===== src/rtl/p2_mailbox_ctrl_if.sv =====
// Byte-stream and P2 port-register signals between the mailbox controller and its neighbours.
// The controller uses the slave view; the UART/register side uses the master view.
interface p2_mailbox_ctrl_if;
    logic       rx_valid;
    logic [7:0] rx_data;
    logic       rx_hold;
    logic       rx_ovf;
    logic       tx_valid;
    logic [7:0] tx_data;
    logic       tx_ready;
    logic [3:0] p7_q;
    logic [3:0] p4_q;
    logic [3:0] p5_q;
    logic [3:0] p4_d;
    logic [3:0] p5_d;
    logic [3:0] p6_d;

    modport slave (
        input  rx_valid, rx_data, tx_ready, p7_q, p4_q, p5_q,
        output rx_hold, rx_ovf, tx_valid, tx_data, p4_d, p5_d, p6_d
    );

    modport master (
        output rx_valid, rx_data, tx_ready, p7_q, p4_q, p5_q,
        input  rx_hold, rx_ovf, tx_valid, tx_data, p4_d, p5_d, p6_d
    );
endinterface


===== src/rtl/p2_mailbox_ctrl.sv =====
// Moves bytes between the UART streams and P2 ports 4-7: buffers received bytes in a FIFO,
// offers them to the MCU as nibbles, and forwards MCU-written bytes to UART TX.
module p2_mailbox_ctrl #(
    parameter int unsigned DEPTH       = 16,
    parameter int unsigned HOLD_MARGIN = 4
) (
    input  logic              clk,
    input  logic              rst_n,
    p2_mailbox_ctrl_if.slave  bus
);
    localparam int unsigned AW = $clog2(DEPTH);
    localparam int unsigned LW = AW + 1;
    localparam logic [LW-1:0] FULL_LVL = LW'(DEPTH);
    localparam logic [LW-1:0] HOLD_LVL = LW'(DEPTH - HOLD_MARGIN);

    localparam logic [2:0] R_IDLE    = 3'd0;
    localparam logic [2:0] R_OFFER   = 3'd1;
    localparam logic [2:0] R_RELEASE = 3'd2;
    localparam logic [2:0] W_IDLE    = 3'd3;
    localparam logic [2:0] W_PUSH    = 3'd4;
    localparam logic [2:0] W_RELEASE = 3'd5;

    logic [2:0]    state_q, state_d;
    logic          mode_q;
    logic [7:0]    mem [DEPTH];
    logic [AW-1:0] wr_ptr_q, rd_ptr_q;
    logic [LW-1:0] level_q, level_d;
    logic          rx_hold_q, rx_ovf_q;
    logic          tx_valid_q;
    logic [7:0]    tx_data_q;
    logic [3:0]    nib_lo_q, nib_hi_q;
    logic          avail_n_q, avail_n_d;
    logic          empty_q, busy_q;
    logic          ack_n_q, ack_n_d;

    logic       full, push, pop, load, capture, tx_fire, mode_edge;
    logic [7:0] head;

    assign full      = (level_q == FULL_LVL);
    assign push      = bus.rx_valid && !full;
    assign tx_fire   = tx_valid_q && bus.tx_ready;
    assign mode_edge = (bus.p7_q[0] != mode_q);
    assign head      = mem[rd_ptr_q];

    always_comb begin
        state_d   = state_q;
        avail_n_d = avail_n_q;
        ack_n_d   = ack_n_q;
        pop       = 1'b0;
        load      = 1'b0;
        capture   = 1'b0;
        // A mode flip abandons whichever handshake is running; the FIFO head is not consumed.
        if (mode_edge) begin
            state_d   = bus.p7_q[0] ? W_IDLE : R_IDLE;
            avail_n_d = 1'b1;
            ack_n_d   = 1'b1;
        end else begin
            unique case (state_q)
                R_IDLE: begin
                    if ((level_q != '0) && bus.p7_q[1]) begin
                        load    = 1'b1;
                        state_d = R_OFFER;
                    end
                end
                R_OFFER: begin
                    if (!bus.p7_q[1]) begin
                        pop       = 1'b1;
                        avail_n_d = 1'b1;
                        state_d   = R_RELEASE;
                    end else begin
                        avail_n_d = 1'b0;
                    end
                end
                R_RELEASE: if (bus.p7_q[1]) state_d = R_IDLE;
                W_IDLE: begin
                    // A byte still pending from before a mode flip must drain first.
                    if (!bus.p7_q[2] && !tx_valid_q) begin
                        capture = 1'b1;
                        state_d = W_PUSH;
                    end
                end
                W_PUSH: begin
                    if (tx_fire) begin
                        ack_n_d = 1'b0;
                        state_d = W_RELEASE;
                    end
                end
                W_RELEASE: begin
                    if (bus.p7_q[2]) begin
                        ack_n_d = 1'b1;
                        state_d = W_IDLE;
                    end
                end
                default: state_d = R_IDLE;
            endcase
        end
    end

    always_comb begin
        level_d = level_q;
        unique case ({push, pop})
            2'b10:   level_d = level_q + LW'(1);
            2'b01:   level_d = level_q - LW'(1);
            default: level_d = level_q;
        endcase
    end

    always_ff @(posedge clk) begin
        if (push) mem[wr_ptr_q] <= bus.rx_data;
    end

    always_ff @(posedge clk or negedge rst_n) begin
        if (!rst_n) begin
            state_q    <= R_IDLE;
            mode_q     <= 1'b0;
            wr_ptr_q   <= '0;
            rd_ptr_q   <= '0;
            level_q    <= '0;
            rx_hold_q  <= 1'b0;
            rx_ovf_q   <= 1'b0;
            tx_valid_q <= 1'b0;
            tx_data_q  <= '0;
            nib_lo_q   <= '0;
            nib_hi_q   <= '0;
            avail_n_q  <= 1'b1;
            empty_q    <= 1'b1;
            busy_q     <= 1'b1;
            ack_n_q    <= 1'b1;
        end else begin
            state_q   <= state_d;
            mode_q    <= bus.p7_q[0];
            level_q   <= level_d;
            rx_hold_q <= (level_q >= HOLD_LVL);
            empty_q   <= (level_q == '0);
            busy_q    <= tx_valid_q;
            avail_n_q <= avail_n_d;
            ack_n_q   <= ack_n_d;
            if (push) wr_ptr_q <= wr_ptr_q + AW'(1);
            if (pop) rd_ptr_q <= rd_ptr_q + AW'(1);
            if (bus.rx_valid && full) rx_ovf_q <= 1'b1;
            if (capture) begin
                tx_valid_q <= 1'b1;
                tx_data_q  <= {bus.p5_q, bus.p4_q};
            end else if (tx_fire) begin
                tx_valid_q <= 1'b0;
            end
            if (load) begin
                nib_lo_q <= head[3:0];
                nib_hi_q <= head[7:4];
            end
        end
    end

    assign bus.rx_hold  = rx_hold_q;
    assign bus.rx_ovf   = rx_ovf_q;
    assign bus.tx_valid = tx_valid_q;
    assign bus.tx_data  = tx_data_q;
    assign bus.p4_d     = nib_lo_q;
    assign bus.p5_d     = nib_hi_q;
    assign bus.p6_d     = {ack_n_q, busy_q, empty_q, avail_n_q};
endmodule

===== src/flat_wrapper.sv =====
// flat-port wrapper written by rule: the top's interface ports become plain ports
module p2_mailbox_ctrl_flat 
#(
    parameter int unsigned DEPTH       = 16,
    parameter int unsigned HOLD_MARGIN = 4
)
  (clk, rst_n, bus_rx_valid, bus_rx_data, bus_tx_ready, bus_p7_q, bus_p4_q, bus_p5_q, bus_rx_hold, bus_rx_ovf, bus_tx_valid, bus_tx_data, bus_p4_d, bus_p5_d, bus_p6_d);
  p2_mailbox_ctrl_if bus_i ();
  input  logic clk;
  input  logic rst_n;
  input wire logic [$bits(bus_i.rx_valid)-1:0] bus_rx_valid;
  input wire logic [$bits(bus_i.rx_data)-1:0] bus_rx_data;
  input wire logic [$bits(bus_i.tx_ready)-1:0] bus_tx_ready;
  input wire logic [$bits(bus_i.p7_q)-1:0] bus_p7_q;
  input wire logic [$bits(bus_i.p4_q)-1:0] bus_p4_q;
  input wire logic [$bits(bus_i.p5_q)-1:0] bus_p5_q;
  output wire logic [$bits(bus_i.rx_hold)-1:0] bus_rx_hold;
  output wire logic [$bits(bus_i.rx_ovf)-1:0] bus_rx_ovf;
  output wire logic [$bits(bus_i.tx_valid)-1:0] bus_tx_valid;
  output wire logic [$bits(bus_i.tx_data)-1:0] bus_tx_data;
  output wire logic [$bits(bus_i.p4_d)-1:0] bus_p4_d;
  output wire logic [$bits(bus_i.p5_d)-1:0] bus_p5_d;
  output wire logic [$bits(bus_i.p6_d)-1:0] bus_p6_d;
  assign bus_i.rx_valid = bus_rx_valid;
  assign bus_i.rx_data = bus_rx_data;
  assign bus_i.tx_ready = bus_tx_ready;
  assign bus_i.p7_q = bus_p7_q;
  assign bus_i.p4_q = bus_p4_q;
  assign bus_i.p5_q = bus_p5_q;
  assign bus_rx_hold = bus_i.rx_hold;
  assign bus_rx_ovf = bus_i.rx_ovf;
  assign bus_tx_valid = bus_i.tx_valid;
  assign bus_tx_data = bus_i.tx_data;
  assign bus_p4_d = bus_i.p4_d;
  assign bus_p5_d = bus_i.p5_d;
  assign bus_p6_d = bus_i.p6_d;
  p2_mailbox_ctrl #(.DEPTH(DEPTH), .HOLD_MARGIN(HOLD_MARGIN)) u_core (.clk(clk), .rst_n(rst_n), .bus(bus_i));
endmodule

===== config.mk =====
export PLATFORM = asap7
export DESIGN_NAME = p2_mailbox_ctrl_flat
export DESIGN_NICKNAME = d
export VERILOG_FILES = /design/src/rtl/p2_mailbox_ctrl_if.sv /design/src/rtl/p2_mailbox_ctrl.sv /design/src/flat_wrapper.sv
export SDC_FILE = /design/constraint.sdc
export NUM_CORES = 1
export LEC_CHECK = 0
export BUFFER_PORTS_ARGS = -buffer_cell BUFx2_ASAP7_75t_R
export CORE_UTILIZATION = 60
export CORNER = BC
export DETAILED_ROUTE_END_ITERATION = 8
export PLACE_DENSITY = 0.8
export SLEW_MARGIN = 40
export SYNTH_ARGS = -nofsm -noshare
export SYNTH_HDL_FRONTEND = slang
export SYNTH_SLANG_ARGS = --single-unit

===== constraint.sdc =====
# times in ps, capacitances in fF
create_clock -name clk -period 370 [get_ports clk]
set_input_delay 37 -clock clk [delete_from_list [all_inputs] [get_ports clk]]
set_output_delay 37 -clock clk [all_outputs]
set_load 2 [all_outputs]

===== asap7_excerpts/config.mk =====
# From asap7/config.mk (excerpt)
# The design's config.mk overrides what is set with ?=.
export DONT_USE_CELLS          = *x1p*_ASAP7* *xp*_ASAP7*
export DONT_USE_CELLS          += SDF* ICG*
export MIN_ROUTING_LAYER       ?= M2
export MIN_CLK_ROUTING_LAYER   ?= M4
export MAX_ROUTING_LAYER       ?= M7

===== asap7_excerpts/tech.lef =====
# From asap7/lef/asap7_tech_1x_201209.lef (excerpt)
LAYER M2
  TYPE ROUTING ;
  DIRECTION HORIZONTAL ;
  WIDTH 0.018 ;
  PITCH 0.045 0.036 ;
END M2
LAYER M3
  TYPE ROUTING ;
  DIRECTION VERTICAL ;
  PITCH 0.036 ;
  WIDTH 0.018 ;
END M3
LAYER M4
  TYPE ROUTING ;
  DIRECTION HORIZONTAL ;
  PITCH 0.048 ;
  WIDTH 0.024 ;
END M4
LAYER M5
  TYPE ROUTING ;
  DIRECTION VERTICAL ;
  PITCH 0.048 ;
  WIDTH 0.024 ;
END M5
LAYER M6
  TYPE ROUTING ;
  DIRECTION HORIZONTAL ;
  PITCH 0.064 ;
  WIDTH 0.032 ;
END M6
LAYER M7
  TYPE ROUTING ;
  DIRECTION VERTICAL ;
  PITCH 0.064 ;
  WIDTH 0.032 ;
  TYPE ROUTING ;
  DIRECTION VERTICAL ;
END M7
# From asap7/lef/asap7sc7p5t_28_R_1x_220121a.lef (excerpt)
SITE asap7sc7p5t
  CLASS CORE ;
  SIZE 0.054 BY 0.270 ;
END asap7sc7p5t

===== asap7_excerpts/setRC.tcl =====
# From asap7/setRC.tcl (excerpt)
# Resistance in kohm and capacitance in fF, per um of wire. Final timing uses extracted values instead.
set_layer_rc -layer M2 -resistance 4.62311E-02 -capacitance 1.84542E-01
set_layer_rc -layer M3 -resistance 3.63251E-02 -capacitance 1.53955E-01
set_layer_rc -layer M4 -resistance 2.03083E-02 -capacitance 1.89434E-01
set_layer_rc -layer M5 -resistance 1.93005E-02 -capacitance 1.71593E-01
set_layer_rc -layer M6 -resistance 1.18619E-02 -capacitance 1.76146E-01
set_layer_rc -layer M7 -resistance 1.25311E-02 -capacitance 1.47030E-01
set_wire_rc -signal -resistance 3.23151E-02 -capacitance 1.73323E-01
set_wire_rc -clock -resistance 5.13971E-02 -capacitance 1.44549E-01

===== asap7_excerpts/cells.lib =====
/* Excerpt of the cell library that the flow read, with its values unchanged. Cells: for some kinds
   of gate, the type with the most instances after synthesis of run 1. It also covers part of the
   worst setup path after layout of run 1. Some of that path's arcs have their delay table, in full.
   The other tables are samples, cut to their first index points. Units and nominal conditions, the
   same in each file, are given once. Other cells, attributes and tables are omitted. */
/* asap7/lib/NLDM/asap7sc7p5t_AO_RVT_FF_nldm_211120.lib.gz */
library (asap7sc7p5t_AO_RVT_FF_nldm_211120) {
  delay_model : table_lookup;
  capacitive_load_unit (1,ff);
  leakage_power_unit : "1pW";
  time_unit : "1ps";
  voltage_unit : "1V";
  input_threshold_pct_fall : 50;
  input_threshold_pct_rise : 50;
  nom_temperature : 0;
  nom_voltage : 0.77;
  output_threshold_pct_fall : 50;
  output_threshold_pct_rise : 50;
  slew_lower_threshold_pct_fall : 10;
  slew_lower_threshold_pct_rise : 10;
  slew_upper_threshold_pct_fall : 90;
  slew_upper_threshold_pct_rise : 90;
  operating_conditions (PVT_0P77V_0C) {
    process : 1;
    temperature : 0;
    voltage : 0.77;
  }
  cell (AO21x1_ASAP7_75t_R) {
    area : 0.08748;
    leakage_power () {
      value : 82.0151;
    }
    pin (Y) {
      direction : output;
      function : "(A1 * A2) + (B)";
      max_capacitance : 46.08;
    }
    pin (A1) {
      direction : input;
      capacitance : 0.620008;
      rise_capacitance : 0.620008;
      fall_capacitance : 0.611597;
    }
    pin (A2) {
      direction : input;
      capacitance : 0.634173;
      rise_capacitance : 0.634173;
      fall_capacitance : 0.634001;
    }
    pin (B) {
      direction : input;
      capacitance : 0.634463;
      rise_capacitance : 0.626818;
      fall_capacitance : 0.634463;
    }
  }
}
/* asap7/lib/NLDM/asap7sc7p5t_INVBUF_RVT_FF_nldm_220122.lib.gz */
library (asap7sc7p5t_INVBUF_RVT_FF_nldm_211120) {
  lu_table_template (delay_template_7x7_x1) {
    variable_1 : input_net_transition;
    variable_2 : total_output_net_capacitance;
  }
  cell (INVx1_ASAP7_75t_R) {
    area : 0.04374;
    leakage_power () {
      value : 32.6162;
    }
    pin (Y) {
      direction : output;
      function : "!A";
      max_capacitance : 46.08;
      timing () {
        related_pin : "A";
        timing_sense : negative_unate;
        timing_type : combinational;
        cell_rise (delay_template_7x7_x1) {
          index_1 ("5, 10, 20, 40, 80, 160, 320");
          index_2 ("0.72, 1.44, 2.88, 5.76, 11.52, 23.04, 46.08");
          values ( \
            "5.14806, 7.10554, 10.9386, 18.4988, 33.611, 63.8098, 124.057", \
            "6.61307, 8.77241, 12.5882, 20.1878, 35.2695, 65.3812, 125.717", \
            "8.68634, 11.5546, 16.0743, 23.6779, 38.7117, 68.7532, 129.057", \
            "11.5826, 15.3862, 21.4407, 30.6086, 45.8807, 76.0423, 136.01", \
            "15.5679, 20.7902, 28.861, 41.2033, 59.6935, 89.9615, 149.886", \
            "21.3729, 28.3053, 39.0587, 55.8996, 80.5968, 117.616, 178.899", \
            "30.1036, 39.2435, 53.6985, 75.924, 109.691, 159.007, 233.942" \
          );
        }
      }
    }
    pin (A) {
      direction : input;
      capacitance : 0.683716;
      rise_capacitance : 0.683678;
      fall_capacitance : 0.683716;
    }
  }
}
/* asap7/lib/NLDM/asap7sc7p5t_SIMPLE_RVT_FF_nldm_211120.lib.gz */
library (asap7sc7p5t_SIMPLE_RVT_FF_nldm_250407) {
  cell (NOR2x1_ASAP7_75t_R) {
    area : 0.08748;
    cell_leakage_power : 45.8729;
    leakage_power () {
      value : 45.8729;
    }
    pin (Y) {
      direction : output;
      function : "(!A * !B)";
      max_capacitance : 46.08;
    }
    pin (A) {
      direction : input;
      capacitance : 1.08944;
      rise_capacitance : 1.05275;
      fall_capacitance : 1.08944;
    }
    pin (B) {
      direction : input;
      capacitance : 1.10419;
      rise_capacitance : 1.10419;
      fall_capacitance : 1.10223;
    }
  }
}
/* asap7/lib/NLDM/asap7sc7p5t_SEQ_RVT_FF_nldm_220123.lib */
library (asap7sc7p5t_SEQ_RVT_FF_nldm_220123) {
  lu_table_template (delay_template_7x7) {
    variable_1 : input_net_transition;
    variable_2 : total_output_net_capacitance;
  }
  power_lut_template (passive_power_template_7x1) {
    variable_1 : input_transition_time;
  }
  cell (DFFASRHQNx1_ASAP7_75t_R) {
    area : 0.37908;
    pin (QN) {
      direction : output;
      function : "IQN";
      max_capacitance : 46.08;
      timing () {
        related_pin : "CLK";
        timing_sense : non_unate;
        timing_type : rising_edge;
        cell_fall (delay_template_7x7) {
          index_1 ("5, 10, 20, 40, 80, 160, 320");
          index_2 ("0.72, 1.44, 2.88, 5.76, 11.52, 23.04, 46.08");
          values ( \
            "36.5224, 40.4407, 46.7566, 56.3899, 71.9257, 99.6584, 153.253", \
            "38.0546, 41.9779, 48.2945, 57.9249, 73.4601, 101.169, 154.744", \
            "40.8568, 44.7739, 51.0991, 60.73, 76.2625, 103.966, 157.508", \
            "45.0069, 48.9207, 55.2367, 64.8754, 80.4174, 108.155, 161.747", \
            "50.5199, 54.4289, 60.7485, 70.3828, 85.9414, 113.695, 167.257", \
            "57.7569, 61.6462, 67.9493, 77.5765, 93.1119, 120.851, 174.49", \
            "66.8251, 70.6945, 76.9778, 86.5942, 102.135, 129.85, 183.41" \
          );
        }
      }
    }
    pin (CLK) {
      direction : input;
      capacitance : 0.503152;
      rise_capacitance : 0.503152;
      fall_capacitance : 0.502958;
    }
    pin (D) {
      direction : input;
      capacitance : 0.623429;
      rise_capacitance : 0.623429;
      fall_capacitance : 0.620511;
    }
    pin (RESETN) {
      direction : input;
      capacitance : 0.802909;
      rise_capacitance : 0.802909;
      fall_capacitance : 0.800303;
    }
    pin (SETN) {
      direction : input;
      capacitance : 1.16446;
      rise_capacitance : 1.16211;
      fall_capacitance : 1.16446;
    }
    ff (IQN,IQNN) {
      clear : "!SETN";
      clocked_on : "CLK";
      next_state : "!D";
      preset : "!RESETN";
    }
  }
  cell (DFFHQNx1_ASAP7_75t_R) {
    area : 0.2916;
    leakage_power () {
      value : 150.698;
    }
    pin (QN) {
      direction : output;
      function : "IQN";
      max_capacitance : 46.08;
    }
    pin (CLK) {
      direction : input;
      capacitance : 0.52201;
      rise_capacitance : 0.517449;
      fall_capacitance : 0.52201;
      internal_power () {
        when : "(!D * !QN)";
        fall_power (passive_power_template_7x1) {
          index_1 ("5, 10, 20");
          values ( \
            "0.729938, 0.724046, 0.718802" \
          );
        }
      }
    }
    pin (D) {
      direction : input;
      capacitance : 0.62135;
      rise_capacitance : 0.62135;
      fall_capacitance : 0.619256;
    }
    ff (IQN,IQNN) {
      clocked_on : "CLK";
      next_state : "!D";
    }
  }
}

# After elaboration in Yosys (flattened, before gate mapping)
# Memory sizes are Yosys's and may differ from the RTL's. A register that Yosys moved wholly into a read port is not among the register bits.
# Index checks and enable logic that the tools add are counted.
# totals
wordCells,80
out_inout_bits,23
latch_bits,0
mem_bits_ro,0
mem_bits_rw,128
reg_bits,32
inputBits,24
mem_count,1
# classes
n_bitwise,0
multipliers,0
n_reduce_logical,18
n_lt_le_gt_ge,1
mux,28
div_mod_pow,0
shift,0
add_sub_neg,4
n_eq_ne,15
# memory_table
memory,words,word_bits,read_ports,rd_clocked_by_memory_dff,wr,line_no,text
u_core.mem,16,8,1,1,1,p2_mailbox_ctrl.sv:25,logic [7:0] mem [DEPTH];
# ops
cell,n
two-way mux 3 bit,7
one-hot mux 3 bit (6 select lines),1
two-way mux 1 bit,17
one-hot mux 5 bit (2 select lines),1
inequality test 3 x 1 -> 1 bit (second input constant),3
inequality test 3 x 2 -> 1 bit (second input constant),3
adder 4 x 1 -> 4 bit (second input constant),2
equality test 3 x 2 -> 1 bit (second input constant),2
equality test 3 bit (second input constant),2
AND reduction 6 bit,1
nonzero test 2 bit,3
adder 5 x 1 -> 5 bit (second input constant),1
equality test 5 bit (second input constant),1
>= comparator 5 x 4 -> 1 bit (second input constant),1
logical AND 1 bit,5
zero test 5 bit,1
nonzero test 5 bit,1
subtractor 5 x 1 -> 5 bit (second input constant),1
zero test 1 bit,4
equality test 3 x 1 -> 1 bit (second input constant),1
zero test 3 bit,1
AND reduction 3 bit,1
nonzero test 3 bit,1
equality test 2 x 1 -> 1 bit (second input constant),1
other kinds (4),4

# Longest topological paths before layout
# Gate-level depths: netlist of run 1.
# logic_depth
depth_word,6
depth_mapped,12
ltp_nobuf,10

# Worst setup path before layout of run 1
# No wires, ideal clock.
# synth_path
path_kind,reg-to-reg
startpoint,register u_core.mode_q
endpoint,register u_core.level_q[3]
period_less_slack_ps,267.6
stages_incl_launch_ff,13
path_buffers,2
t_arrival_ps,252.8
setup_time_ps,14.7
slack_ps,102.4
t_required_ps,355.3
cell_sequence,DFFASRHQNx1 > BUFx6f > XNOR2x1 > OR5x1 > BUFx6f > NOR2x2 > FAx1 > INVx1 > FAx1 > INVx1 > AND3x1 > AO21x1 > XNOR2x2
# synth_via
elab_chain_len,4
word_cells_on_any_way,6
classes_between,eq/ne: 3; mux: 2; reduce/logical: 1
# synth_rtl
item,line_no,text
start: declaration,p2_mailbox_ctrl.sv:24,logic mode_q;
start signal: assignment,p2_mailbox_ctrl.sv:131,mode_q <= bus.p7_q[0];
inequality test 1 bit (*),p2_mailbox_ctrl.sv:42,assign mode_edge = (bus.p7_q[0] != mode_q);
two-way mux 1 bit (*),p2_mailbox_ctrl.sv:53,if (mode_edge) begin
equality test 2 x 1 -> 1 bit / equality test 2 bit (equally long branches),p2_mailbox_ctrl.sv:101,"unique case ({push, pop})"
one-hot mux 5 bit (2 select lines) / nonzero test 2 bit (equally long branches),--,
end signal: assignment,p2_mailbox_ctrl.sv:132,level_q <= level_d;
end: declaration,p2_mailbox_ctrl.sv:27,"logic [LW-1:0] level_q, level_d;"
# Every way passes the cells marked *; elsewhere a longest branch is shown, timed or not.
# A chain may end at the register's enable or synchronous reset.

# Final worst setup path of run 1
# Ends and elaborated chain as after synthesis.

# Cells and area after synthesis of run 1, for the excerpt's cell types
# synth_cell_usage
cell,n,area_um2
AO21x1,180,15.746
NOR2x1,144,12.597
DFFHQNx1,128,37.325
INVx1,62,2.712
DFFASRHQNx1,40,15.163
other types (33),311,34.132
total,865,117.675

# Worst setup path after layout of run 1, arc by arc
# Loads are pin plus wire capacitance. Wire resistance can move a delay away from a plain table lookup.
# layout_launch
path_kind,reg-to-reg
launch_clock_arrival_ps,62.2
# layout_arcs
cell,arc,edges,input_wire_delay_ps,input_transition_ps,output_load_fF,arc_delay_ps,out_arrival_ps
DFFASRHQNx1,CLK to QN,rise to fall,0.0,12.7,6.47,60.2,122.4
XNOR2x1,B to Y,fall to fall,0.8,45.4,2.37,26.2,149.5
OR5x1,E to Y,fall to fall,0.4,21.0,9.84,58.5,208.3
NOR2x2,A to Y,fall to rise,4.5,64.0,4.92,20.7,233.5
FAx1,A to CON,rise to fall,0.4,26.8,2.26,21.9,255.8
INVx1,A to Y,fall to rise,0.2,32.1,2.37,17.3,273.3
FAx1,B to CON,rise to fall,0.2,22.1,0.77,17.1,290.6
INVx1,A to Y,fall to rise,0.0,21.7,1.89,13.3,304.0
AND3x1,A to Y,rise to rise,0.1,16.9,0.74,19.1,323.2
AO21x1,B to Y,rise to rise,0.1,10.1,1.09,12.9,336.2
XNOR2x2,B to Y,rise to rise,0.1,10.1,0.69,20.6,356.8
# layout_path_end
t_arrival_ps,356.9
t_required_ps,417.9
slack_ps,61.0

==> results.yml, run 1 <==
job:
  drv_cap: 0
worst_hold_path:
  hold_path.class: "in2reg"
  holdPathStages: 4
finish:
  post_route_cells_drive_above_1_share_pct: 24.7
  n_antenna_cell: 0
  area_growth_syn_to_layout_pct: 7.95
  nNetsFinal: 949
logic_synthesis:
  synth_largest_area_cell: "DFFHQNx1"
  yosysUniqueCellTypes: 38
  synth.most_common_cell: "AO21x1"
  synth_cells: 865
  syn_area_um2: 118
  synthArstFlopShare_pct: 23.8
  avgSynthCellArea_um2: 0.136
  yosys_warnings: 1
  synth_top_area_share_pct: 31.7
  synthTopCellsByArea: "DFFHQNx1 32%, AO21x1 13%, DFFASRHQNx1 13%, NOR2x1 11%, AND2x2 4.3%"
  ys.flop_type: "DFFHQNx1"
  ys_seq_area_share_pct: 44.6
  synthTopCellsByCount: "180 x AO21x1, 144 x NOR2x1, 128 x DFFHQNx1"
  yosys_register_bits: 168
timing:
  min_period_ps: 309
  hold_violations: 0
  fin_ws_ps: 61.0
  clock_skew_ps: 4.21
  period_share_pct: 83.5
  drv_slew: 0
  slew_headroom_pct: 55.5
  final-setup-viol-count: 0
  rsz0062_at_grt: "false"
  worstMarginPinSlew_ps: 142
  max_freq_ghz: 3.24
  finalSetupTns_ps: 0
floorplan:
  die-height_um: 16.0
  rows: 51
  io_pins: 47
  fp.coreArea_um2: 192
  die_area_um2: 256
  die_x_um: 16.0
  initial_utilization_pct: 61.3
worst_setup_path:
  arrival_ps: 357
  endpoint: "u_core.level_q[3]$_DFFE_PN0P_"
  worstSetupPathType: "reg2reg"
  crit_start: "u_core.mode_q$_DFF_PN0_"
  regToRegEndpoint: "u_core.level_q[3]$_DFFE_PN0P_"
  reg2reg_depth: 10
  startpoint_type: "flop"
  worstPathRequired_ps: 418
  r2r-start: "u_core.mode_q$_DFF_PN0_"
  worstPathMaxFanout: 8
  reg2reg_slack_ps: 61
  worstSetupEndpointType: "flop"
placed_design:
  gp_congestion: 0.579
  dp_hpwl_um: 1320
  dp_slack_ps: 66.4
  port_buffers: 45
detailed_routing:
  wire_per_inst_um: 1.95
  drc: 0
  drt_pass1_iterations: 4
  drt-vias-per-instance: 7.21
  drt_iter0_drc: 203
  vias: 7484
  antenna_left: 0
  drt_wl_total_um: 2020
cts:
  root_buffer: "BUFx4"
  path_clk_slew_ps: 13
  cts-buffers-inserted: 17
  clkSinkCount: 168
  postCtsSetupBuffers: 0
  cts_tree: "done"
  cts_resized: 0
  cts-hold-fix-buffers: 20
  clock_path_buffers: 2
  htreeDepth: 4
  clk_latency_ps: 63
grt:
  overflow: 0
  first_global_vias: 6542
  track_usage_pct: 9.71
  grt_max_degree: 41
  grt_pass1_wl_um: 3250
power:
  p_leak_nw: 71.3
  netSwitchingFraction_pct: 32.8
  finalPower_mw: 3.99
  ir_drop_mv: 7.18
  power.switching_mw: 1.31
  clock_power_share_pct: 18.2
  p_int_mw: 2.68
  combPwrFrac_pct: 40.3
  power_density_nw_per_um2: 31400
  seqPwrFrac_pct: 41.5
status:
  outcome: "complete, no violations"
[flip-flops by register name, indices dropped and copies added, names as in the netlist]
| register | cells |
|---|---|
| u_core.state_q | 3 |
| u_core.bus.tx_data | 8 |
| u_core.rd_ptr_q | 4 |
| u_core.ack_n_q | 1 |
| u_core.mode_q | 1 |
| u_core.bus.tx_valid | 1 |
| u_core.mem | 128 |
| u_core.bus.p4_d | 4 |
| u_core.bus.rx_ovf | 1 |
| u_core.busy_q | 1 |
| u_core.empty_q | 1 |
| u_core.avail_n_q | 1 |
| u_core.bus.rx_hold | 1 |
| u_core.bus.p5_d | 4 |
| u_core.level_q | 5 |
| u_core.wr_ptr_q | 4 |
[cells in the final DEF (no fill, tap or decap), types with 10 or more instances in the layout]
cell,count
NAND2x1,23
OA211x2,19
DFFHQNx1,128
AND2x2,58
AND4x1,10
AO221x1,16
OR3x1,12
BUFx10,16
AO21x1,180
AO21x2,15
INVx1,62
BUFx2,68
DFFASRHQNx1,40
AND3x1,15
NOR2x1,144
TIEHIx1,40
[power by group through the flow]
| stage | sequential [mW] | clock, mW | combinational (mW) |
|---|---|---|---|
| floorplan | 1.58 | 0 | 1.56 |
| global placement | 1.67 | 0 | 1.58 |
| detailed placement | 1.68 | 0 | 1.59 |
| CTS | 1.66 | 0.728 | 1.61 |
| global route | 1.68 | 0.748 | 1.68 |
| finish | 1.66 | 0.725 | 1.61 |
[final cells by class]
type	instances	area, µm²
inverter	63	2.77
multi-input combinational	560	55.3
clock buffer	26	5.85
tie	40	1.75
fill	926	64.8
clock inverter	6	0.496
sequential	168	52.5
tap	102	2.97
timing repair buffer	73	5.42
[cells by family after synthesis]
| group | synth area share (%) |
|---|---|
| and+or+nand+nor | 22.9 |
| AOI/OAI and AO/OA | 22.2 |
| DFF | 44.6 |
| buffers and inverters | 8.38 |
| xor gates and xnor gates | 1.51 |
| adders and majority gates | 0.347 |
| other | 0.0372 |
[layer usage]
metal  routed length (µm)  vias up  part of all wire (%)  GRT usage [%]
M1                      -     2963                     -              -
M2                    812     4097                    40           24.2
M3                    973      374                    48           18.4
M4                    193       50                   9.5           2.36
M5                     45        0                   2.2           2.56
M6                      0        0                     0              0
M7                      0        -                     0              0
[metrics by stage]
step | hold slack, ps | area, µm² | cells | util [%]
floorplan | 11.2 | 119 | 904 | -
global placement | 44.4 | 119 | 985 | 62.1
detailed placement | 44.6 | 119 | 985 | 62.1
CTS | 0.828 | 127 | 1037 | 66.2
global route | 2.24 | 127 | 1038 | 66.2
finish | 4.16 | 127 | 1038 | 66.2
[worst min path at each step]
stage / start / endpoint / slack (ps)
after floorplan: rst_n / u_core.ack_n_q$_DFFE_PN1P_ / 11
final: bus_tx_ready / u_core.bus.tx_valid$_DFFE_PN0P_ / 4
after global routing: bus_tx_ready / u_core.bus.tx_valid$_DFFE_PN0P_ / 2
after detailed placement: u_core.bus.tx_valid$_DFFE_PN0P_ / u_core.busy_q$_DFF_PN1_ / 45
after global placement: u_core.bus.tx_valid$_DFFE_PN0P_ / u_core.busy_q$_DFF_PN1_ / 44
after CTS: rst_n / u_core.mode_q$_DFF_PN0_ / 0.8
[worst max-delay path, cell delays in order (launching register included)]
cell         delay [ps]
DFFASRHQNx1          60
XNOR2x1              26
OR5x1                58
NOR2x2               21
FAx1                 22
INVx1                17
FAx1                 17
INVx1                13
AND3x1               19
AO21x1               13
XNOR2x2              21
(Power assumes the default switching activity.)
==> inputs of run 2 (changes only) <==
--- a/config.mk
+++ b/config.mk
@@ -5,6 +5,7 @@
 export SDC_FILE = /design/constraint.sdc
 export NUM_CORES = 1
 export LEC_CHECK = 0
+export ABC_AREA = 1
 export BUFFER_PORTS_ARGS = -buffer_cell BUFx2_ASAP7_75t_R
 export CORE_UTILIZATION = 60
 export CORNER = BC
==> constraint.sdc (replaced) <==
# times in ps, capacitances in fF
create_clock -name clk -period 325 [get_ports clk]
set_input_delay 32.5 -clock clk [delete_from_list [all_inputs] [get_ports clk]]
set_output_delay 32.5 -clock clk [all_outputs]
set_load 2 [all_outputs]
==> run 2 against run 1 <==
  * Cell count rose by 15%
  * Flip-flop and latch count did not move
  * Setup slack lost 27 ps
  * Sequential share of layout area fell by 4.5 points
  * Final area grew 12%
  * First-iteration DRC count decreased by 49%
  * Largest power group is now combinational logic
  * Sequential power about the same
  * Utilization increased by 0.055 points
  * Clock skew up 0.61 ps
  * Critical path type unchanged
==> results.yml, run 2 <==
logic_synthesis:
  syn_area_um2: 131
  synth_cells: 987
  yosys_warnings: 1
  ys.flop_type: "DFFHQNx1"
  synth.most_common_cell: "NAND2x1"
  avgSynthCellArea_um2: 0.133
  yosysUniqueCellTypes: 28
  synth_top_area_share_pct: 28.4
  synthTopCellsByArea: "DFFHQNx1 28%, OAI21x1 14%, DFFASRHQNx1 12%, NAND2x1 11%, AOI21x1 6.4%"
  synthTopCellsByCount: "160 x NAND2x1, 155 x OAI21x1, 142 x INVx1"
  ys_seq_area_share_pct: 40.0
  synth_largest_area_cell: "DFFHQNx1"
  synthArstFlopShare_pct: 23.8
  yosys_register_bits: 168
finish:
  layout_commonest_cell: "NAND2x1"
  layout_common_cells: "160 x NAND2x1, 155 x OAI21x1, 142 x INVx1"
  largest-register: "u_core.mem"
  nNetsFinal: 1103
  area_growth_syn_to_layout_pct: 8.44
  n_antenna_cell: 0
  largest_reg_flops: 128
  post_route_cells_drive_above_1_share_pct: 21.2
timing:
  rsz0062_at_grt: "false"
  final-setup-viol-count: 0
  clock_skew_ps: 4.81
  slew_headroom_pct: 41.1
  min_period_ps: 291
  finalSetupTns_ps: 0
  max_freq_ghz: 3.44
  worstMarginPinSlew_ps: 188
  period_share_pct: 89.5
  drv_slew: 0
  hold_violations: 0
cts:
  postCtsSetupBuffers: 0
  clkSinkCount: 168
  clock_path_buffers: 2
  cts-buffers-inserted: 17
  cts_tree: "done"
  htreeDepth: 4
  cts_resized: 0
  path_clk_slew_ps: 15
  root_buffer: "BUFx4"
  clk_latency_ps: 65
floorplan:
  fp.coreArea_um2: 215
  die_x_um: 16.8
  io_pins: 47
  die_area_um2: 282
  rows: 54
  die-height_um: 16.8
  initial_utilization_pct: 61.1
job:
  drv_cap: 0
detailed_routing:
  drt_pass1_iterations: 4
  antenna_left: 0
  drt_iter0_drc: 104
  drc: 0
  wire_per_inst_um: 1.92
  routed-wl-m3_um: 1150
  wl_m2_um: 918
  drt-vias-per-instance: 6.83
  drt_wl_total_um: 2300
  vias: 8180
  wl_m4_um: 195
worst_setup_path:
  worstSetupPathType: "reg2reg"
  worstSetupEndpointType: "flop"
  regToRegEndpoint: "u_core.level_q[3]$_DFFE_PN0P_"
  worstPathRequired_ps: 373
  worstPathMaxFanout: 6
  startpoint_type: "flop"
  reg2reg_slack_ps: 34
  r2r-start: "u_core.state_q[0]$_DFFE_PN0P_"
  arrival_ps: 339
  reg2reg_depth: 13
grt:
  overflow: 0
  first_global_vias: 7458
  track_usage_pct: 10.2
  grt_max_degree: 45
  grt_pass1_wl_um: 3710
power:
  combPwrFrac_pct: 46.4
  finalPower_mw: 4.58
  seqPwrFrac_pct: 36.5
  netSwitchingFraction_pct: 40.1
  clock_power_share_pct: 17.1
  p_leak_nw: 78.2
  ir_drop_mv: 8.52
  power_density_nw_per_um2: 32200
  p_int_mw: 2.74
  power.switching_mw: 1.84
worst_hold_path:
  hold_path.class: "in2async"
placed_design:
  port_buffers: 45
  gp_congestion: 0.541
  dp_hpwl_um: 1560
status:
  outcome: "complete, no violations"
run 2: cell count changes after synthesis, moves of 70 or more:
cell	change
NAND2x1	+137
OAI21x1	+152
NOR2x1	-100
INVx1	+80
AO21x1	-128
AOI21x1	+70
run 2: layer usage:
| metal | global-route usage [%] | vias up | part of all wire, % |
|---|---|---|---|
| M1 | - | 3259 | - |
| M2 | 24.4 | 4534 | 40 |
| M3 | 21.0 | 353 | 50 |
| M4 | 2.52 | 34 | 8.5 |
| M5 | 1.84 | 0 | 1.6 |
| M6 | 0 | 0 | 0 |
| M7 | 0 | - | 0 |
run 2: worst max-delay path, cell delays in order, from the launching register on:
cell	delay [ps]
DFFASRHQNx1	61
NOR2x2	17
NAND2x1	17
INVx1	17
NAND2x2	16
NOR2x2	16
FAx1	19
INVx1	19
FAx1	23
XOR2x2	29
INVx1	9
NOR2x1	10
AOI21x1	8
NAND2x1	10
run 2: stage by stage:
step / hold WS [ps] / util, % / cells / cell area, µm² / setup WS [ps]
2_1_floorplan: 6.71 / - / 1026 / 133 / 35.3
3_3_place_gp: 37.8 / 62.3 / 1129 / 134 / 38.4
3_5_place_dp: 38.0 / 62.3 / 1129 / 134 / 35.8
4_1_cts: 0.500 / 66.1 / 1194 / 142 / 33.3
5_1_grt: 1.30 / 66.3 / 1198 / 142 / 22.9
6_report: 1.92 / 66.3 / 1198 / 142 / 34.0
run 2: how the worst max path moves through the flow:
stage | from | endpoint | cells past startpoint
final | u_core.state_q[0]$_DFFE_PN0P_ | u_core.level_q[3]$_DFFE_PN0P_ | 13
after detailed placement | u_core.state_q[0]$_DFFE_PN0P_ | u_core.level_q[3]$_DFFE_PN0P_ | 13
after floorplan | u_core.level_q[3]$_DFFE_PN0P_ | u_core.level_q[3]$_DFFE_PN0P_ | 13
after CTS | u_core.state_q[0]$_DFFE_PN0P_ | u_core.level_q[3]$_DFFE_PN0P_ | 13
after global placement | u_core.state_q[1]$_DFFE_PN0P_ | u_core.level_q[3]$_DFFE_PN0P_ | 14
after global routing | u_core.state_q[1]$_DFFE_PN0P_ | u_core.level_q[3]$_DFFE_PN0P_ | 14
run 2: layout make-up:
class,instances,area [µm²]
Fill cell,1109,72.5
Multi-Input combinational cell,614,65.9
Sequential cell,168,52.5
Timing Repair Buffer,92,6.91
Inverter,144,6.33
Clock buffer,25,5.34
Tap cell,108,3.15
Tie cell,40,1.75
Clock inverter,7,0.583
run 2: timing repair:
item / CTS / global route
hold buffers: 33 / 4
endpoints found under the hold margin: 44 / 8
setup endpoints to repair: 0 / 0
run 2: kinds of logic after synthesis:
| family | after synthesis | share of synthesized area, % |
|---|---|---|
| AO/OA/AOI/OAI | 331 | 27.7 |
| AND/OR/NAND/NOR | 272 | 21.1 |
| buffers and inverters | 204 | 9.84 |
| flip-flops | 168 | 40.0 |
| XOR/XNOR | 9 | 1.10 |
| adder cells (fa/ha/maj) | 2 | 0.311 |
| other | 1 | 0.0333 |
run 2: power by group through the flow:
stage	Clock (mW)	Sequential [mW]	Combinational (mW)
final	0.782	1.67	2.13
after global routing	0.810	1.69	2.23
after CTS	0.786	1.67	2.13
after detailed placement	0	1.70	2.11
after global placement	0	1.70	2.10
after floorplan	0	1.63	1.99
